`config.mk`:
```
export PLATFORM = ihp-sg13g2
export DESIGN_NAME = cordic_phase_prep
export DESIGN_NICKNAME = d
export VERILOG_FILES = /design/src/rtl/cordic_pkg.sv /design/src/rtl/cordic_tag_delay.sv /design/src/rtl/cordic_phase_prep.sv
export SDC_FILE = /design/constraint.sdc
export NUM_CORES = 1
export LEC_CHECK = 0
export BUFFER_PORTS_ARGS = -buffer_cell sg13g2_buf_1
export CAP_MARGIN = 10
export CORE_AREA = 18 18 164 167
export CTS_CLUSTER_DIAMETER = 80
export DETAILED_ROUTE_END_ITERATION = 12
export DIE_AREA = 0 0 182 185
export PLACE_DENSITY = 0.75
export SLEW_MARGIN = 30
export SYNTH_ARGS = -nofsm -noshare
export SYNTH_HDL_FRONTEND = slang
export SYNTH_HIERARCHICAL = 1
export SYNTH_SLANG_ARGS = --single-unit
```
`constraint.sdc`:
```
create_clock -name clk -period 3.2 [get_ports clk]
set_input_delay 0.96 -clock clk [delete_from_list [all_inputs] [get_ports clk]]
set_output_delay 0.96 -clock clk [all_outputs]
set_load 0.05 [all_outputs]
```
`src/rtl/cordic_pkg.sv`:
```
// Shared constants, tag type and helpers for the CORDIC phase-preparation front end.
package cordic_pkg;

  localparam int                 CORDIC_W        = 16;
  localparam logic signed [31:0] PIO2_Q14        = 32'sd25736;
  localparam logic signed [15:0] CORDIC_GAIN_Q14 = 16'sd9949;
  localparam int                 CORDIC_LAT      = 16;

  typedef struct packed {
    logic valid;
    logic flip;
  } cordic_tag_t;

  // Negation that cannot overflow: the most negative code maps to the most positive.
  function automatic logic signed [15:0] neg_sat(input logic signed [15:0] v);
    return (v == 16'sh8000) ? 16'sh7fff : -v;
  endfunction

endpackage

```
`src/rtl/cordic_tag_delay.sv`:
```
// Fixed-depth shift register of {valid, flip} tags, matched to the CORDIC core latency.
module cordic_tag_delay
  import cordic_pkg::*;
#(
  parameter int DEPTH = 16
)(
  input  logic        clk,
  input  logic        reset_n,
  input  cordic_tag_t d,
  output cordic_tag_t q
);

  cordic_tag_t pipe [DEPTH];

  always_ff @(posedge clk or negedge reset_n) begin
    if (!reset_n) begin
      for (int i = 0; i < DEPTH; i++) pipe[i] <= '0;
    end else begin
      pipe[0] <= d;
      for (int i = 1; i < DEPTH; i++) pipe[i] <= pipe[i-1];
    end
  end

  assign q = pipe[DEPTH-1];

endmodule

```
`src/rtl/cordic_phase_prep.sv`:
```
// Phase reduction and operand drive for a rotation-mode CORDIC core, plus result tagging.
// Optional output negation stage is enabled by defining CORDIC_PREP_POSTFIX_EN.
module cordic_phase_prep
  import cordic_pkg::*;
#(
  parameter int                 WIDTH       = CORDIC_W,
  parameter int                 CORDIC_LAT  = cordic_pkg::CORDIC_LAT,
  parameter logic signed [15:0] CORDIC_GAIN = CORDIC_GAIN_Q14
)(
  input  logic                    clk,
  input  logic                    reset_n,
  input  logic [WIDTH-1:0]        phase_in,
  input  logic                    phase_valid,
  output logic signed [WIDTH-1:0] x_start,
  output logic signed [WIDTH-1:0] y_start,
  output logic signed [WIDTH-1:0] angle,
  output logic                    operands_val,
  output logic                    res_valid,
  output logic                    res_flip,
`ifdef CORDIC_PREP_POSTFIX_EN
  input  logic signed [WIDTH-1:0] cordic_sine,
  input  logic signed [WIDTH-1:0] cordic_cosine,
  output logic signed [WIDTH-1:0] sine_out,
  output logic signed [WIDTH-1:0] cosine_out,
`endif
  output logic [4:0]              occupancy
);

  logic                    valid_a;
  logic                    flip_a;
  logic signed [WIDTH-1:0] red_a;
  logic                    flip_in;
  logic                    flip_b;
  logic signed [31:0]      prod;
  logic signed [31:0]      prod_rnd;
  cordic_tag_t             tag_in;
  cordic_tag_t             tag_out;

  // Phases in quadrants 1 and 2 are rotated by pi so the core only sees [-pi/2, pi/2).
  assign flip_in = phase_in[15] ^ phase_in[14];

  always_ff @(posedge clk or negedge reset_n) begin
    if (!reset_n) begin
      valid_a <= 1'b0;
      flip_a  <= 1'b0;
      red_a   <= '0;
    end else begin
      valid_a <= phase_valid;
      flip_a  <= phase_valid & flip_in;
      red_a   <= flip_in ? $signed(phase_in ^ 16'h8000) : $signed(phase_in);
    end
  end

  always_comb begin
    prod     = $signed({{16{red_a[15]}}, red_a}) * PIO2_Q14;
    prod_rnd = prod + 32'sd8192;
  end

  always_ff @(posedge clk or negedge reset_n) begin
    if (!reset_n) begin
      operands_val <= 1'b0;
      flip_b       <= 1'b0;
      x_start      <= '0;
      angle        <= '0;
    end else begin
      operands_val <= valid_a;
      flip_b       <= flip_a;
      x_start      <= valid_a ? CORDIC_GAIN : '0;
      angle        <= valid_a ? prod_rnd[29:14] : '0;
    end
  end

  assign y_start = '0;

  assign tag_in = {operands_val, flip_b};

  cordic_tag_delay #(.DEPTH(CORDIC_LAT)) u_tag_delay (
    .clk     (clk),
    .reset_n (reset_n),
    .d       (tag_in),
    .q       (tag_out)
  );

`ifdef CORDIC_PREP_POSTFIX_EN
  // Extra register stage keeps the flags aligned with the corrected results.
  always_ff @(posedge clk or negedge reset_n) begin
    if (!reset_n) begin
      res_valid  <= 1'b0;
      res_flip   <= 1'b0;
      sine_out   <= '0;
      cosine_out <= '0;
    end else begin
      res_valid  <= tag_out.valid;
      res_flip   <= tag_out.flip;
      sine_out   <= tag_out.flip ? neg_sat(cordic_sine)   : cordic_sine;
      cosine_out <= tag_out.flip ? neg_sat(cordic_cosine) : cordic_cosine;
    end
  end
`else
  assign res_valid = tag_out.valid;
  assign res_flip  = tag_out.flip;
`endif

  always_ff @(posedge clk or negedge reset_n) begin
    if (!reset_n) begin
      occupancy <= '0;
    end else begin
      case ({phase_valid, res_valid})
        2'b10:   occupancy <= occupancy + 5'd1;
        2'b01:   occupancy <= occupancy - 5'd1;
        default: occupancy <= occupancy;
      endcase
    end
  end

endmodule

```
==> run summary <==
vias in the first global route: 5,984
NetSw: 1.319 mW
die height: 185 microns
global-route wire length before repair: 36,040 microns
total grt overflow: 0
Multi-input gate area: 7011 sq um
CTS root buf: buf_8
Worst Path Arrival: 3.16 ns
core region area: 21,440 sq um
most frequent cell after synthesis: buf_1
Max Used Layer: Metal5
Logic pwr share: 37.6%
register area: 3527 sq um
post-synthesis sequential area ratio: 30.84%
gr usage total: 8.994%
Final Hold Fails: 0
routed length on Metal2: 11,400 microns
clock tree sinks: 72
#FFs+latches synth: 72
sw frac: 32.84%
Port Buffers: 51
max-fanout violation count: 1
setup TNS: 0 ns
HP Class: register to register
Die ar.: 33,670 sq um
Synth Flop Type: dfrbpq_1
Final Setup Violations: 0
Routed Antenna Nets: 0
CP Class: register to register
Clock transition at path regs: 0.03 ns
drt wl/cell: 23.60 microns
Worst Path Required: 3.37 ns
post-layout util: 58.91%
pin count of the biggest net entering global routing: 17
DR iter-0 viols: 517
period utilisation layout: 93.52%
max frequency: 334.2 MHz
Cell Rows: 39
routed length on Metal3: 9774 microns
top cell type's share of synthesized area: 30.84%
routability cong.: 0.5141
Slew headroom: 83.60%
outcome: complete, but fails checks
RSZ-0062 raised after global routing: false
clock buffer count from CTS: 17
failing checks: fanout limit
Final #Nets: 961
clock latency on the worst-skew pair: 0.29 ns
synth top area cells: dfrbpq_1 (31%), xnor2_1 (10%), o21ai_1 (6.1%)
top cells by count, synth: buf_1 (84), xnor2_1 (81), o21ai_1 (77)
CTS tree: built
DRT Wirelength: 22,370 microns
Yosys warning count: 4
clock skew: 0.01053 ns
I/O Pins: 75
Lkg Pwr: 617.3 nW
antenna violations before repair: 0
H-tree levels: 4
Area Growth Syn to Fin: 10.42%
Final Max Tran Viols: 0
Clk pwr share: 26.5%
# Max-Cap Violations: 0
CTS max path bufs: 2
power density relative to cell area: 318.0 nW/um^2
Layout fillers: 1,184
Final Critical Period: 2.993 ns
Mapped Cells: 860
Die X: 182 microns
routed via count: 6,110
maximum VDD drop: 7.360 mV
nature of the critical path endpoint: register
Residual DRC: 0
CP Max Fanout: 7
syn avg cell area: 13.30 sq um
Synth area leader: dfrbpq_1
part of the power in registers: 35.9%
library cells used by synthesis: 33
Mapped Area: 11,440 sq um
measured slew at the worst slew-check pin: 0.4113 ns
Final HPWL DP: 17,840 microns
CP startpoint kind: register
tap cell count: 0
TritonRoute pass-1 iters: 5
Int Power: 2.697 mW
vias per cell: 6.445
ANT cells: 0
Initial Utilization: 53.35%
Detail Route Metal4 WL: 1161 microns
share of cells above drive strength 1: 3.376%
==> power groups by stage <==
stage | clock [mW] | combinational [mW] | sequential, mW
floorplan | 0 | 1.02 | 1.61
global placement | 0 | 1.45 | 1.45
detailed placement | 0 | 1.47 | 1.45
global route | 1.11 | 1.65 | 1.45
finish | 1.06 | 1.51 | 1.44
CTS | 1.08 | 1.48 | 1.44
==> flip-flops by register name, summed over array words and instances, names as in the netlist <==
name	cells
red_a	15
u_tag_delay/q	2
u_tag_delay/pipe	30
flip_b	1
flip_a	1
x_start	1
valid_a	1
angle	16
occupancy	5
==> path summary, 6_finish.rpt <==
path                                           startpoint                              to  slack (ns)  cells after the start
min reg2reg                u_tag_delay/pipe[13]$_DFF_PN0_  u_tag_delay/pipe[11]$_DFF_PN0_        0.19                      0
max                                    red_a[9]$_DFF_PN0_             angle[13]$_DFF_PN0_        0.21                     15
max in group asynchronous                         reset_n              angle[5]$_DFF_PN0_        1.52                      4
max reg2reg                            red_a[9]$_DFF_PN0_             angle[13]$_DFF_PN0_        0.21                     15
min in group asynchronous                         reset_n   u_tag_delay/pipe[9]$_DFF_PN0_        1.00                      1
min                        u_tag_delay/pipe[13]$_DFF_PN0_  u_tag_delay/pipe[11]$_DFF_PN0_        0.19                      0
==> metrics by stage <==
stage	hold slack, ns	setup slack, ns	power (mW)	cell area [sq um]	cells
final	0.1893	0.2074	4.016	12630	948
after global routing	0.1882	0.008230	4.215	12630	948
after CTS	0.1880	0.1286	4.005	12550	940
after detailed placement	0.1842	0.1465	2.916	11760	915
after global placement	0.1842	0.2121	2.897	11760	915
after floorplan	0.1836	0.4412	2.628	11600	882
==> critical path, cell delays in order, from the launching register on <==
cell and delay, ns:
dfrbpq_1 0.27, xnor2_1 0.35, nand2_1 0.11, a221oi_1 0.29, nor2_1 0.16, o21ai_1 0.17
a221oi_1 0.14, nor4_2 0.23, buf_1 0.14, nand2_1 0.06, or4_1 0.24, a21oi_1 0.14
a221oi_1 0.12, or4_1 0.24, xor2_1 0.11, a21oi_2 0.08
==> cells in the final DEF, fill, tap and decap left out, types with 22 or more instances in the layout <==
cell type  count
a21oi_1       61
buf_1        128
dfrbpq_1      72
inv_1         32
nand2_1       59
nand2b_1      24
nand3_1       36
nor2_1        68
nor2b_1       22
nor3_1        28
o21ai_1       77
tielo         23
xnor2_1       81
xor2_1        29
==> cell type report <==
type                    count  share of cell area, %
tie cells                  23                  1.322
inverters                  24                  1.034
clock inverters             8                 0.3448
clock buffers              17                  5.933
multi-input cells         668                  55.51
flip-flops and latches     72                  27.93
repair buffers            136                  7.930
==> kinds of logic (layout without fill, tap and decap cells) <==
| kind of cell | Yosys count | count (layout) | synth area share [%] |
|---|---|---|---|
| XOR/XNOR | 110 | 110 | 13.96 |
| flip-flops | 72 | 72 | 30.84 |
| other | 1 | 23 | 0.06346 |
| AND/OR/NAND/NOR | 347 | 347 | 27.49 |
| AO/OA/AOI/OAI | 197 | 197 | 17.51 |
| buffers and inverters | 119 | 185 | 7.916 |
| multiplexers | 14 | 14 | 2.221 |
==> metal layers <==
layer   vias up  track usage [%]
Metal5        -                0
Metal1     3142                -
Metal2     2751            23.18
Metal4        4          0.02735
Metal3      213            13.96
==> what timing repair did <==
action,in CTS,in global routing
hold buffers,0,0
setup buffers,0,8
endpoints found under the hold margin,0,0
gates resized for setup,0,4
endpoints found under the setup margin,0,5
(Power assumes the default switching activity.)
